File: src/rtl/alu_exec_unit_if.sv
// Execute-stage ALU request/result bundle: operands and opcode in; result, flags and status out.
// The master drives requests and the slave (the ALU) returns registered results.
interface alu_exec_unit_if #(
    parameter int WIDTH = 8
);
    logic             in_valid;
    logic [3:0]       opcode;
    logic [WIDTH-1:0] op_a;
    logic [WIDTH-1:0] op_b;
    logic [WIDTH-1:0] alu_out;
    logic [WIDTH-1:0] alu_out_hi;
    logic             out_valid;
    logic             busy;
    logic [3:0]       flags;

    modport master (
        output in_valid, opcode, op_a, op_b,
        input  alu_out, alu_out_hi, out_valid, busy, flags
    );

    modport slave (
        input  in_valid, opcode, op_a, op_b,
        output alu_out, alu_out_hi, out_valid, busy, flags
    );
endinterface

File: src/rtl/alu_exec_unit.sv
// 8-bit execute ALU with {Z,N,C,V} flags; ALU_MUL_EN adds a serial 8-iteration unsigned multiply.
// Single-cycle ops: 1 clock. MUL: 9 clocks with busy high; requests seen while busy are dropped.
module alu_exec_unit #(
    parameter int WIDTH    = 8,
    parameter int MUL_ITER = 8
) (
    input  logic           clk,
    input  logic           rst,
    alu_exec_unit_if.slave io
);
    localparam logic [3:0] OP_NOP = 4'h0;
    localparam logic [3:0] OP_ADD = 4'h1;
    localparam logic [3:0] OP_ADC = 4'h2;
    localparam logic [3:0] OP_SUB = 4'h3;
    localparam logic [3:0] OP_SBC = 4'h4;
    localparam logic [3:0] OP_AND = 4'h5;
    localparam logic [3:0] OP_OR  = 4'h6;
    localparam logic [3:0] OP_XOR = 4'h7;
    localparam logic [3:0] OP_NOT = 4'h8;
    localparam logic [3:0] OP_SHL = 4'h9;
    localparam logic [3:0] OP_SHR = 4'hA;
    localparam logic [3:0] OP_RLC = 4'hB;
    localparam logic [3:0] OP_RRC = 4'hC;
    localparam logic [3:0] OP_MUL = 4'hD;
    localparam logic [3:0] OP_CMP = 4'hE;

    if (WIDTH != 8 || MUL_ITER != WIDTH) begin : g_param_check
        $error("alu_exec_unit supports only WIDTH=8 and MUL_ITER=WIDTH");
    end

    logic [WIDTH-1:0] out_q;
    logic [3:0]       flags_q;
    logic             out_vld_q;
    logic             busy_w;
    logic             accept;

    logic [WIDTH-1:0] a;
    logic [WIDTH-1:0] b;
    logic             c_in;
    logic [WIDTH-1:0] res;
    logic [WIDTH:0]   add9;
    logic [WIDTH:0]   sub9;
    logic             c_n;
    logic             v_n;
    logic             wr_out;
    logic             wr_flags;

    assign a      = io.op_a;
    assign b      = io.op_b;
    assign c_in   = flags_q[1];
    assign accept = io.in_valid && !busy_w;

    always_comb begin
        res      = out_q;
        c_n      = c_in;
        v_n      = 1'b0;
        wr_out   = 1'b0;
        wr_flags = 1'b0;
        add9     = '0;
        sub9     = '0;
        case (io.opcode)
            OP_ADD, OP_ADC: begin
                add9     = {1'b0, a} + {1'b0, b} + {{WIDTH{1'b0}}, (io.opcode == OP_ADC) & c_in};
                res      = add9[WIDTH-1:0];
                c_n      = add9[WIDTH];
                v_n      = (a[WIDTH-1] == b[WIDTH-1]) && (res[WIDTH-1] != a[WIDTH-1]);
                wr_out   = 1'b1;
                wr_flags = 1'b1;
            end
            OP_SUB, OP_SBC, OP_CMP: begin
                // bit 8 of the 9-bit difference is the borrow
                sub9     = {1'b0, a} - {1'b0, b} - {{WIDTH{1'b0}}, (io.opcode == OP_SBC) & c_in};
                res      = sub9[WIDTH-1:0];
                c_n      = sub9[WIDTH];
                v_n      = (a[WIDTH-1] != b[WIDTH-1]) && (res[WIDTH-1] != a[WIDTH-1]);
                wr_out   = (io.opcode != OP_CMP);
                wr_flags = 1'b1;
            end
            OP_AND: begin res = a & b; wr_out = 1'b1; wr_flags = 1'b1; end
            OP_OR:  begin res = a | b; wr_out = 1'b1; wr_flags = 1'b1; end
            OP_XOR: begin res = a ^ b; wr_out = 1'b1; wr_flags = 1'b1; end
            OP_NOT: begin res = ~a;    wr_out = 1'b1; wr_flags = 1'b1; end
            OP_SHL: begin
                res = {a[WIDTH-2:0], 1'b0}; c_n = a[WIDTH-1]; wr_out = 1'b1; wr_flags = 1'b1;
            end
            OP_SHR: begin
                res = {1'b0, a[WIDTH-1:1]}; c_n = a[0]; wr_out = 1'b1; wr_flags = 1'b1;
            end
            OP_RLC: begin
                res = {a[WIDTH-2:0], c_in}; c_n = a[WIDTH-1]; wr_out = 1'b1; wr_flags = 1'b1;
            end
            OP_RRC: begin
                res = {c_in, a[WIDTH-1:1]}; c_n = a[0]; wr_out = 1'b1; wr_flags = 1'b1;
            end
            OP_NOP, OP_MUL: begin end
            default: begin end
        endcase
    end

`ifdef ALU_MUL_EN
    typedef enum logic {IDLE, MUL_RUN} state_t;

    localparam logic [3:0] LAST_ITER = 4'(MUL_ITER - 1);

    state_t             state_q;
    logic               busy_q;
    logic [WIDTH-1:0]   hi_q;
    logic [2*WIDTH-1:0] mcand_q;
    logic [2*WIDTH-1:0] prod_q;
    logic [2*WIDTH-1:0] prod_nxt;
    logic [WIDTH-1:0]   mplier_q;
    logic [3:0]         cnt_q;

    assign busy_w   = busy_q;
    assign prod_nxt = prod_q + (mplier_q[0] ? mcand_q : '0);

    always_ff @(posedge clk) begin
        if (!rst) begin
            state_q   <= IDLE;
            busy_q    <= 1'b0;
            out_q     <= '0;
            hi_q      <= '0;
            flags_q   <= '0;
            out_vld_q <= 1'b0;
            mcand_q   <= '0;
            prod_q    <= '0;
            mplier_q  <= '0;
            cnt_q     <= '0;
        end else begin
            out_vld_q <= 1'b0;
            if (state_q == IDLE) begin
                if (accept && io.opcode == OP_MUL) begin
                    state_q  <= MUL_RUN;
                    busy_q   <= 1'b1;
                    mcand_q  <= {{WIDTH{1'b0}}, a};
                    mplier_q <= b;
                    prod_q   <= '0;
                    cnt_q    <= '0;
                end
                if (accept && wr_flags) flags_q <= {res == '0, res[WIDTH-1], c_n, v_n};
                if (accept && wr_out) begin
                    out_q     <= res;
                    hi_q      <= '0;
                    out_vld_q <= 1'b1;
                end
            end else begin
                prod_q   <= prod_nxt;
                mcand_q  <= mcand_q << 1;
                mplier_q <= mplier_q >> 1;
                cnt_q    <= cnt_q + 4'd1;
                if (cnt_q == LAST_ITER) begin
                    state_q   <= IDLE;
                    busy_q    <= 1'b0;
                    out_vld_q <= 1'b1;
                    out_q     <= prod_nxt[WIDTH-1:0];
                    hi_q      <= prod_nxt[2*WIDTH-1:WIDTH];
                    flags_q   <= {prod_nxt == '0, prod_nxt[2*WIDTH-1],
                                  prod_nxt[2*WIDTH-1:WIDTH] != '0, 1'b0};
                end
            end
        end
    end

    assign io.alu_out_hi = hi_q;
`else
    assign busy_w = 1'b0;

    always_ff @(posedge clk) begin
        if (!rst) begin
            out_q     <= '0;
            flags_q   <= '0;
            out_vld_q <= 1'b0;
        end else begin
            out_vld_q <= 1'b0;
            if (accept && wr_flags) flags_q <= {res == '0, res[WIDTH-1], c_n, v_n};
            if (accept && wr_out) begin
                out_q     <= res;
                out_vld_q <= 1'b1;
            end
        end
    end

    assign io.alu_out_hi = '0;
`endif

    assign io.alu_out   = out_q;
    assign io.flags     = flags_q;
    assign io.out_valid = out_vld_q;
    assign io.busy      = busy_w;
endmodule

File: src/flat_wrapper.sv
// flat-port wrapper written by rule: the top's interface ports become plain ports
module alu_exec_unit_flat 
#(
    parameter int WIDTH    = 8,
    parameter int MUL_ITER = 8
)
  (clk, rst, io_in_valid, io_opcode, io_op_a, io_op_b, io_alu_out, io_alu_out_hi, io_out_valid, io_busy, io_flags);
  alu_exec_unit_if #(.WIDTH(WIDTH)) io_i ();
  input  logic clk;
  input  logic rst;
  input wire logic [$bits(io_i.in_valid)-1:0] io_in_valid;
  input wire logic [$bits(io_i.opcode)-1:0] io_opcode;
  input wire logic [$bits(io_i.op_a)-1:0] io_op_a;
  input wire logic [$bits(io_i.op_b)-1:0] io_op_b;
  output wire logic [$bits(io_i.alu_out)-1:0] io_alu_out;
  output wire logic [$bits(io_i.alu_out_hi)-1:0] io_alu_out_hi;
  output wire logic [$bits(io_i.out_valid)-1:0] io_out_valid;
  output wire logic [$bits(io_i.busy)-1:0] io_busy;
  output wire logic [$bits(io_i.flags)-1:0] io_flags;
  assign io_i.in_valid = io_in_valid;
  assign io_i.opcode = io_opcode;
  assign io_i.op_a = io_op_a;
  assign io_i.op_b = io_op_b;
  assign io_alu_out = io_i.alu_out;
  assign io_alu_out_hi = io_i.alu_out_hi;
  assign io_out_valid = io_i.out_valid;
  assign io_busy = io_i.busy;
  assign io_flags = io_i.flags;
  alu_exec_unit #(.WIDTH(WIDTH), .MUL_ITER(MUL_ITER)) u_core (.clk(clk), .rst(rst), .io(io_i));
endmodule
File: config.mk
export PLATFORM = asap7
export DESIGN_NAME = alu_exec_unit_flat
export DESIGN_NICKNAME = d
export VERILOG_FILES = /design/src/rtl/alu_exec_unit_if.sv /design/src/rtl/alu_exec_unit.sv /design/src/flat_wrapper.sv
export SDC_FILE = /design/constraint.sdc
export NUM_CORES = 1
export LEC_CHECK = 0
export BUFFER_PORTS_ARGS = -buffer_cell BUFx2_ASAP7_75t_R
export CAP_MARGIN = 15
export CORE_MARGIN = 1
export CORE_UTILIZATION = 50
export CORNER = WC
export DETAILED_ROUTE_END_ITERATION = 10
export GPL_TIMING_DRIVEN = 0
export PLACE_DENSITY = 0.74
export SLEW_MARGIN = 20
export SYNTH_ARGS = -nofsm -noshare
export SYNTH_HDL_FRONTEND = slang
export SYNTH_SLANG_ARGS = --single-unit
File: constraint.sdc
# times in ps, capacitances in fF
create_clock -name clk -period 1670 [get_ports clk]
set_input_delay 83.5 -clock clk [delete_from_list [all_inputs] [get_ports clk]]
set_output_delay 83.5 -clock clk [all_outputs]
set_load 5 [all_outputs]
==> impl_metrics.env, run 1 <==
export IMPL_root_buffer="BUFx2"
export IMPL_rsz0062_at_grt="false"
export IMPL_power_frac_seq_pct=24.8
export IMPL_cts_buffer_depth=2
export IMPL_min_path_type="in2reg"
export IMPL_postRouteAntennaNets=0
export IMPL_fin_skew_ps=4.44
export IMPL_slew_headroom_pct=65.7
export IMPL_hold_viol=0
export IMPL_antenna_cells=0
export IMPL_dieArea_sq_um=103
export IMPL_gp_congestion=0.552
export IMPL_final_cell_mix="BUFx2, INVx1, AO21x1"
export IMPL_num_rows=29
export IMPL_r2r_slack_ps=871
export IMPL_grt_usage_pct=8.64
export IMPL_period_needed_ps=839
export IMPL_cts_hold_buffers=0
export IMPL_ir_drop_mv=0.264
export IMPL_crit_fanout=10
export IMPL_pin_count=45
export IMPL_p_switching_uw=13.4
export IMPL_die_width_um=10.2
export IMPL_final_util_pct=59.0
export IMPL_cp_arrival_ps=899
export IMPL_die_y_um=10.2
export IMPL_numCtsBuffers=3
export IMPL_io_buffers=26
export IMPL_synth_cell_area_sq_um=33.2
export IMPL_syn_inst=304
export IMPL_drt_m2_wl_um=262
export IMPL_worst_pin_slew_ps=110
export IMPL_start_util_pct=52.4
export IMPL_crit_required_ps=1729
export IMPL_p_clk_share_pct=12.2
export IMPL_dp_hpwl_um=604
export IMPL_yosysSeqAreaShare_pct=11.4
export IMPL_syn_area_per_cell_sq_um=0.109
export IMPL_maxCapViolCount=0
export IMPL_grt_overflow_total=0
export IMPL_cts_tree="built"
export IMPL_cts_resized=0
export IMPL_htreeDepth=1
export IMPL_final_setup_viol_count=0
export IMPL_power_density_mw_per_mm2=902
export IMPL_drive_gt1_share_pct=45.6
export IMPL_syn2layout_area_growth_pct=12.7
export IMPL_post_route_period_util_pct=50.3
export IMPL_core_area_sq_um=63.4
export IMPL_cts_setup_buffers=0
export IMPL_numClockSinks=13
export IMPL_grt_pass1_vias=2529
export IMPL_ys_flop_type="DFFHQNx1"
export IMPL_crit_type="in2reg"
export IMPL_synth_seq_cells=13
export IMPL_r2r_start="u_core.io.flags[1]$_SDFFE_PN0P_"
export IMPL_clock_latency_ps=61
export IMPL_ys_types=39
export IMPL_yosysWarningCount=1
export IMPL_combPwrFrac_pct=63.1
export IMPL_drtIter0Drc=72
export IMPL_whs_path_depth=2
export IMPL_p_leak_uw=0.416
export IMPL_drc=0
export IMPL_final_max_slew_violation_count=0
export IMPL_crit_path_end="u_core.io.alu_out[7]$_SDFFE_PN0P_"
export IMPL_final_net_count=372
export IMPL_vias=2864
export IMPL_final_common_cell="BUFx2"
export IMPL_critPathLaunch="io_opcode[0]"
export IMPL_dr_wl_m3_um=343
export IMPL_wl_per_cell_um=1.80
export IMPL_grt_first_pass_wirelength_mm=1.15
export IMPL_crit_path_end_kind="flip-flop"
export IMPL_setup_tns_final_ps=0
export IMPL_clk_pin_slew_ps=35
export IMPL_r2r_end="u_core.io.alu_out[7]$_SDFFE_PN0P_"
export IMPL_drt_pass1_iter_count=4
export IMPL_viasPerCell=7.16
export IMPL_wl_um=720
export IMPL_dr_wl_m4_um=87
export IMPL_swShare_pct=39.6
export IMPL_p_int_uw=20.0
export IMPL_grt_max_degree=11
export IMPL_start_kind="input pin"
export IMPL_fmax_mhz=1190
export IMPL_status="finished clean"
export IMPL_reg2regPathDepth=15
export IMPL_async_reset_ff_share_pct=0
[synthesized netlist by cell type (7+ instances only)]
cell,count,area (sq um)
AND2x2,13,1.14
AND3x1,12,1.05
AO21x1,21,1.84
AO221x1,7,1.02
AO32x1,13,1.52
BUFx2,27,1.97
BUFx3,7,0.612
DFFHQNx1,13,3.79
INVx1,38,1.66
MAJx2,14,1.84
NAND2x1,20,1.75
NOR2x1,10,0.875
OA211x2,17,1.98
OA21x2,12,1.22
XNOR2x2,8,1.28
XOR2x2,9,1.44
[worst max-delay path: stages]
cell     delay [ps]
BUFx2            29
BUFx4f           39
BUFx2            53
OR5x1            44
INVx1            17
FAx1             54
INVx1            29
MAJx2            49
MAJx2            47
FAx1             59
FAx1             64
MAJx2            57
MAJx2            50
AO32x1           47
OR3x1            53
AO21x1           41
OA211x2          52
BUFx6f           27
[power by group through the flow]
stage          Sequential (uW)  Clock [uW]  Combinational [uW]
2_1_floorplan             8.58           0                18.0
3_3_place_gp              8.63           0                21.0
3_5_place_dp              8.63           0                21.2
4_1_cts                   8.36        4.15                21.2
5_1_grt                   8.38        4.42                22.2
6_report                  8.36        4.10                21.3
[flip-flops by register name, indices dropped and copies added (netlist names)]
name,flops
u_core.io.alu_out,8
u_core.io.flags,4
u_core.io.out_valid,1
[through the flow]
stage	total power, uW	worst slack [ps]	cells	hold slack [ps]	cell area (sq um)
after global routing	35.0	816	400	60.2	37.4
after CTS	33.8	835	400	61.1	37.4
after floorplan	26.6	851	312	127	33.6
after detailed placement	29.8	767	396	111	37.1
final	33.8	831	400	62.2	37.4
after global placement	29.7	772	396	108	37.1
[kinds of logic after synthesis]
group / after synthesis / share of synthesized area [%]
adders and majority gates: 20 / 9.22
other: 1 / 0.132
AOI/OAI and AO/OA: 94 / 33.5
buffers and inverters: 79 / 15.1
and+or+nand+nor: 79 / 21.9
xor gates and xnor gates: 18 / 8.74
DFF: 13 / 11.4
[how the worst min path moves through the flow]
stage | start | to | slack (ps)
after CTS | io_in_valid | u_core.io.out_valid$_SDFF_PN0_ | 61
after global placement | u_core.io.flags[3]$_SDFFE_PN0P_ | u_core.io.flags[3]$_SDFFE_PN0P_ | 108
final | io_in_valid | u_core.io.out_valid$_SDFF_PN0_ | 62
after global routing | io_in_valid | u_core.io.out_valid$_SDFF_PN0_ | 60
after floorplan | rst | u_core.io.out_valid$_SDFF_PN0_ | 127
after detailed placement | u_core.io.flags[3]$_SDFFE_PN0P_ | u_core.io.flags[3]$_SDFFE_PN0P_ | 111
[per-layer routing]
metal | vias up | global-route usage, % | share of wire [%]
M1 | 1120 | - | -
M2 | 1515 | 20.1 | 36
M3 | 204 | 17.7 | 48
M4 | 25 | 1.46 | 12
M5 | 0 | 2.37 | 3.8
M6 | 0 | 0 | 0
M7 | - | 0 | 0
[cell type report]
type	instances	area, sq um
flip-flops and latches	13	3.79
multi-input cells	211	24.3
clock buffers	4	0.292
fillers	407	26.0
well taps	58	1.69
repair buffers	26	1.90
plain buffers	39	3.25
inverters	40	1.78
tie cells	9	0.394
Note: power is estimated with default switching activity, not from simulation.
==> run 2: changes to the inputs <==
--- a/config.mk
+++ b/config.mk
@@ -12,7 +12,7 @@
 export CORNER = WC
 export DETAILED_ROUTE_END_ITERATION = 10
 export GPL_TIMING_DRIVEN = 0
-export PLACE_DENSITY = 0.74
+export PLACE_DENSITY = 0.76
 export SLEW_MARGIN = 20
 export SYNTH_ARGS = -nofsm -noshare
 export SYNTH_HDL_FRONTEND = slang
==> constraint.sdc (replaced) <==
# times in ps, capacitances in fF
create_clock -name clk -period 730 [get_ports clk]
set_input_delay 36.5 -clock clk [delete_from_list [all_inputs] [get_ports clk]]
set_output_delay 36.5 -clock clk [all_outputs]
set_load 5 [all_outputs]
==> impl_metrics.env, run 2 (synthesized netlist as in run 1, its figures left out) <==
export IMPL_combPwrFrac_pct=63.5
export IMPL_final_cells=406
export IMPL_numClockSinks=13
export IMPL_dp_hpwl_um=602
export IMPL_gp_congestion=0.561
export IMPL_slew_headroom_pct=64.0
export IMPL_cts_tree="built"
export IMPL_final_max_slew_violation_count=0
export IMPL_power_density_mw_per_mm2=2050
export IMPL_viasPerCell=7.07
export IMPL_final_net_count=378
export IMPL_die_y_um=10.2
export IMPL_cp_arrival_ps=770
export IMPL_start_util_pct=52.4
export IMPL_crit_fanout=10
export IMPL_syn2layout_area_growth_pct=14.7
export IMPL_min_path_type="in2reg"
export IMPL_die_width_um=10.2
export IMPL_clock_latency_ps=61
export IMPL_postRouteAntennaNets=0
export IMPL_largest_reg_flops=8
export IMPL_dp_cells=396
export IMPL_p_leak_uw=0.424
export IMPL_root_buffer="BUFx2"
export IMPL_final_common_cell="BUFx2"
export IMPL_vias=2870
export IMPL_dr_wl_m4_um=89
export IMPL_dr_wl_m3_um=344
export IMPL_io_buffers=26
export IMPL_crit_type="in2reg"
export IMPL_swShare_pct=39.8
export IMPL_dieArea_sq_um=103
export IMPL_drt_pass1_iter_count=4
export IMPL_p_int_uw=46.6
export IMPL_drive_gt1_share_pct=47.1
export IMPL_final_area_sq_um=38.1
export IMPL_p_clk_share_pct=12.2
export IMPL_wl_per_cell_um=1.80
export IMPL_placed_area_sq_um=37.5
export IMPL_num_rows=29
export IMPL_grt_first_pass_wirelength_mm=1.19
export IMPL_fmax_mhz=1370
export IMPL_numCtsBuffers=3
export IMPL_wl_um=732
export IMPL_power_frac_seq_pct=24.3
export IMPL_crit_path_end_kind="flip-flop"
export IMPL_p_switching_uw=31.1
export IMPL_crit_required_ps=770
export IMPL_grt_usage_pct=8.94
export IMPL_core_area_sq_um=63.4
export IMPL_setup_tns_final_ps=0
export IMPL_antenna_cells=0
export IMPL_drtIter0Drc=122
export IMPL_maxCapViolCount=0
export IMPL_cts_buffer_depth=2
export IMPL_rsz0062_at_grt="true"
export IMPL_pin_count=45
export IMPL_final_setup_viol_count=0
export IMPL_final_cell_mix="BUFx2, INVx1, AO21x1"
export IMPL_htreeDepth=1
export IMPL_clk_pin_slew_ps=35
export IMPL_cts_hold_buffers=0
export IMPL_status="finished clean"
export IMPL_grt_overflow_total=0
export IMPL_grt_pass1_vias=2679
export IMPL_grt_max_degree=11
export IMPL_start_kind="input pin"
export IMPL_fin_skew_ps=4.44
export IMPL_drt_m2_wl_um=270
export IMPL_ir_drop_mv=0.543
export IMPL_period_needed_ps=730
export IMPL_hold_viol=0
export IMPL_drc=0
export IMPL_worst_pin_slew_ps=115
export IMPL_post_route_period_util_pct=100
[run 2: changes by cell type in the layout (fill, tap and decap cells not counted), sizes merged]
| cell | delta |
|---|---|
| BUF | +6 |
[run 2: power by group through the flow]
stage | combinational, uW | clock [uW] | sequential [uW]
6_report | 49.6 | 9.50 | 19.0
5_1_grt | 51.8 | 10.5 | 19.0
4_1_cts | 49.5 | 9.63 | 19.0
3_5_place_dp | 48.5 | 0 | 19.7
3_3_place_gp | 48.1 | 0 | 19.7
2_1_floorplan | 41.1 | 0 | 19.6
[run 2: layer usage]
layer / track usage, % / up-vias / share of wire (%)
M1: - / 1131 / -
M2: 20.9 / 1522 / 37
M3: 17.9 / 190 / 47
M4: 1.78 / 27 / 12
M5: 2.58 / 0 / 3.8
M6: 0 / 0 / 0
M7: 0 / - / 0
[run 2: layout make-up]
| cell class | instances | area (sq um) |
|---|---|---|
| multi-input cells | 211 | 24.3 |
| clock buffers | 4 | 0.292 |
| inverters | 40 | 1.81 |
| repair buffers | 34 | 2.52 |
| tie cells | 9 | 0.394 |
| well taps | 58 | 1.69 |
| plain buffers | 37 | 3.24 |
| flip-flops and latches | 13 | 3.79 |
| fillers | 414 | 25.3 |
[run 2: what timing repair did]
item,in CTS,in global routing
gates resized for setup,0,0
setup endpoints to repair,6,4
pin swaps,4,8
gates cloned,0,0
setup buffers,5,3
[run 2: path summary, 6_finish.rpt]
| kind | endpoint | slack [ps] | start | depth (start not counted) |
|---|---|---|---|---|
| setup / recovery | u_core.io.flags[3]$_SDFFE_PN0P_ | 0.03 | io_opcode[0] | 18 |
| hold reg to reg | u_core.io.flags[3]$_SDFFE_PN0P_ | 107 | u_core.io.flags[3]$_SDFFE_PN0P_ | 2 |
| setup reg to reg | u_core.io.flags[3]$_SDFFE_PN0P_ | 0.2 | u_core.io.flags[1]$_SDFFE_PN0P_ | 15 |
| hold / removal | u_core.io.out_valid$_SDFF_PN0_ | 16 | io_in_valid | 2 |
[run 2: critical path, cell delays in order]
cell     delay, ps
BUFx2           31
BUFx4f          40
BUFx6f          36
OR5x1           69
INVx1           24
FAx1            35
INVx1           22
MAJx2           37
MAJx2           39
FAx1            46
FAx1            57
BUFx3           42
XNOR2x2         50
AO221x1         43
OR3x1           46
AOI21x1         28
OA211x2         44
AO33x2          42
[run 2: metrics by stage]
step                power, uW  util (%)  hold WS, ps  worst slack, ps
finish                   78.1      60.0         16.0           0.0315
global route             81.3      60.0         11.1            -20.9
CTS                      78.1      60.1         14.3             2.98
detailed placement       68.2      59.1         85.8            -96.2
global placement         67.8      59.1         86.5            -93.7
floorplan                60.7         -         80.3            -20.7
==> run 3: changes to the inputs <==
--- a/config.mk
+++ b/config.mk
@@ -12,7 +12,7 @@
 export CORNER = WC
 export DETAILED_ROUTE_END_ITERATION = 10
 export GPL_TIMING_DRIVEN = 0
-export PLACE_DENSITY = 0.76
+export PLACE_DENSITY = 0.74
 export SLEW_MARGIN = 20
 export SYNTH_ARGS = -nofsm -noshare
 export SYNTH_HDL_FRONTEND = slang
==> constraint.sdc (replaced) <==
# times in ps, capacitances in fF
create_clock -name clk -period 770 [get_ports clk]
set_input_delay 38.5 -clock clk [delete_from_list [all_inputs] [get_ports clk]]
set_output_delay 38.5 -clock clk [all_outputs]
set_load 5 [all_outputs]
==> impl_metrics.env, run 3 (synthesized netlist as in run 1, its figures left out) <==
export IMPL_final_max_slew_violation_count=0
export IMPL_crit_required_ps=833
export IMPL_drtIter0Drc=77
export IMPL_grt_max_degree=11
export IMPL_drive_gt1_share_pct=46.2
export IMPL_start_kind="flip-flop"
export IMPL_multi_input_area_sq_um=24.3
export IMPL_final_cells=404
export IMPL_setup_ws_ps=24.1
export IMPL_cp_top_family="adder cells"
export IMPL_final_common_cell="BUFx2"
export IMPL_cpPeakStageDelay_ps=90
export IMPL_vias=2846
export IMPL_status="finished clean"
export IMPL_die_width_um=10.2
export IMPL_period_needed_ps=746
export IMPL_dieArea_sq_um=103
export IMPL_drt_pass1_iter_count=4
export IMPL_cts_tree="built"
export IMPL_clock_latency_ps=60
export IMPL_fin_skew_ps=4.67
export IMPL_grt_overflow_total=0
export IMPL_fmax_mhz=1340
export IMPL_dp_cells=396
export IMPL_numCtsBuffers=3
export IMPL_grt_usage_pct=8.49
export IMPL_wl_per_cell_um=1.75
export IMPL_numClockSinks=13
export IMPL_slew_headroom_pct=66.5
export IMPL_final_net_count=376
export IMPL_gp_congestion=0.552
export IMPL_crit_chain="OR5x1 > INVx1 > FAx1 > INVx1 > MAJx2 > MAJx2 > FAx1 > FAx1 > MAJx2 > MAJx2 > AO32x1 > OR3x1 > AO21x1 > OA211x2 > BUFx6f"
export IMPL_rsz0062_at_grt="false"
export IMPL_post_route_period_util_pct=96.9
export IMPL_root_buffer="BUFx2"
export IMPL_viasPerCell=7.04
export IMPL_cp_common_cell="MAJx2"
export IMPL_placed_area_sq_um=37.2
export IMPL_pre_cts_ws_ps=-89.0
export IMPL_io_buffers=26
export IMPL_min_path_type="in2reg"
export IMPL_cts_hold_buffers=0
export IMPL_grt_first_pass_wirelength_mm=1.14
export IMPL_final_area_sq_um=37.8
export IMPL_nFillCells=397
export IMPL_die_y_um=10.2
export IMPL_core_area_sq_um=63.4
export IMPL_drc=0
export IMPL_maxCapViolCount=0
export IMPL_pin_count=45
export IMPL_seqCellArea_sq_um=3.79
export IMPL_crit_path_end_kind="flip-flop"
export IMPL_largest_reg_flops=8
export IMPL_final_cell_mix="BUFx2, INVx1, AO21x1"
export IMPL_crit_fanout=4
export IMPL_clk_pin_slew_ps=35
export IMPL_worst_pin_slew_ps=107
export IMPL_postRouteAntennaNets=0
export IMPL_hold_viol=0
export IMPL_final_setup_viol_count=0
export IMPL_cp_arrival_ps=809
export IMPL_antenna_cells=0
export IMPL_cts_buffer_depth=2
export IMPL_power_density_mw_per_mm2=1940
export IMPL_ir_drop_mv=0.579
export IMPL_num_rows=29
export IMPL_dp_hpwl_um=596
export IMPL_syn2layout_area_growth_pct=13.7
export IMPL_critPathBufInv=3
export IMPL_htreeDepth=1
export IMPL_final_util_pct=59.5
export IMPL_start_util_pct=52.4
export IMPL_wl_um=709
export IMPL_p_leak_uw=0.421
export IMPL_cp_slowest_cell="DFFHQNx1"
export IMPL_grt_pass1_vias=2488
export IMPL_crit_type="reg2reg"
==> run 3: path summary, 6_finish.rpt <==
kind | startpoint | to | slack, ps | depth (start not counted)
setup / recovery | u_core.io.flags[1]$_SDFFE_PN0P_ | u_core.io.alu_out[7]$_SDFFE_PN0P_ | 24 | 15
hold / removal | io_in_valid | u_core.io.out_valid$_SDFF_PN0_ | 19 | 2
setup reg to reg | u_core.io.flags[1]$_SDFFE_PN0P_ | u_core.io.alu_out[7]$_SDFFE_PN0P_ | 24 | 15
hold reg to reg | u_core.io.flags[3]$_SDFFE_PN0P_ | u_core.io.flags[3]$_SDFFE_PN0P_ | 107 | 2
==> run 3: power by group <==
part           leakage, uW  internal [uW]  switching (uW)
Combinational        0.381           22.2            23.9
Sequential          0.0359           17.5           0.459
Clock              0.00377           4.09            4.68
==> run 3: per-layer routing <==
layer | global-route usage, % | routed length, um | vias up
M1 | - | - | 1127
M2 | 20.3 | 267 | 1493
M3 | 17.1 | 337 | 203
M4 | 1.54 | 82 | 23
M5 | 1.90 | 21 | 0
M6 | 0 | 0 | 0
M7 | 0 | 0 | -
==> run 3: layout make-up <==
class,count,share of cell area (%)
Multi-Input combinational cell,211,64.5
Sequential cell,13,10.0
Buffer,38,8.49
Timing Repair Buffer,31,5.98
Inverter,40,4.71
Tap cell,58,4.48
Tie cell,9,1.04
Clock buffer,4,0.772
==> run 3: repair_timing <==
| action | 4_1_cts | 5_1_grt |
|---|---|---|
| setup endpoints to repair | 2 | 3 |
| resized for setup | 0 | 0 |
| pin swaps | 3 | 2 |
| setup buffers | 4 | 1 |
==> run 3: per-stage QoR <==
stage | hold slack, ps | TNS, ps | power [uW]
2_1_floorplan | 82.3 | 0 | 57.3
3_3_place_gp | 87.9 | -315 | 63.9
3_5_place_dp | 87.6 | -329 | 64.2
4_1_cts | 17.3 | 0 | 73.1
5_1_grt | 18.3 | 0 | 75.8
6_report | 18.7 | 0 | 73.2
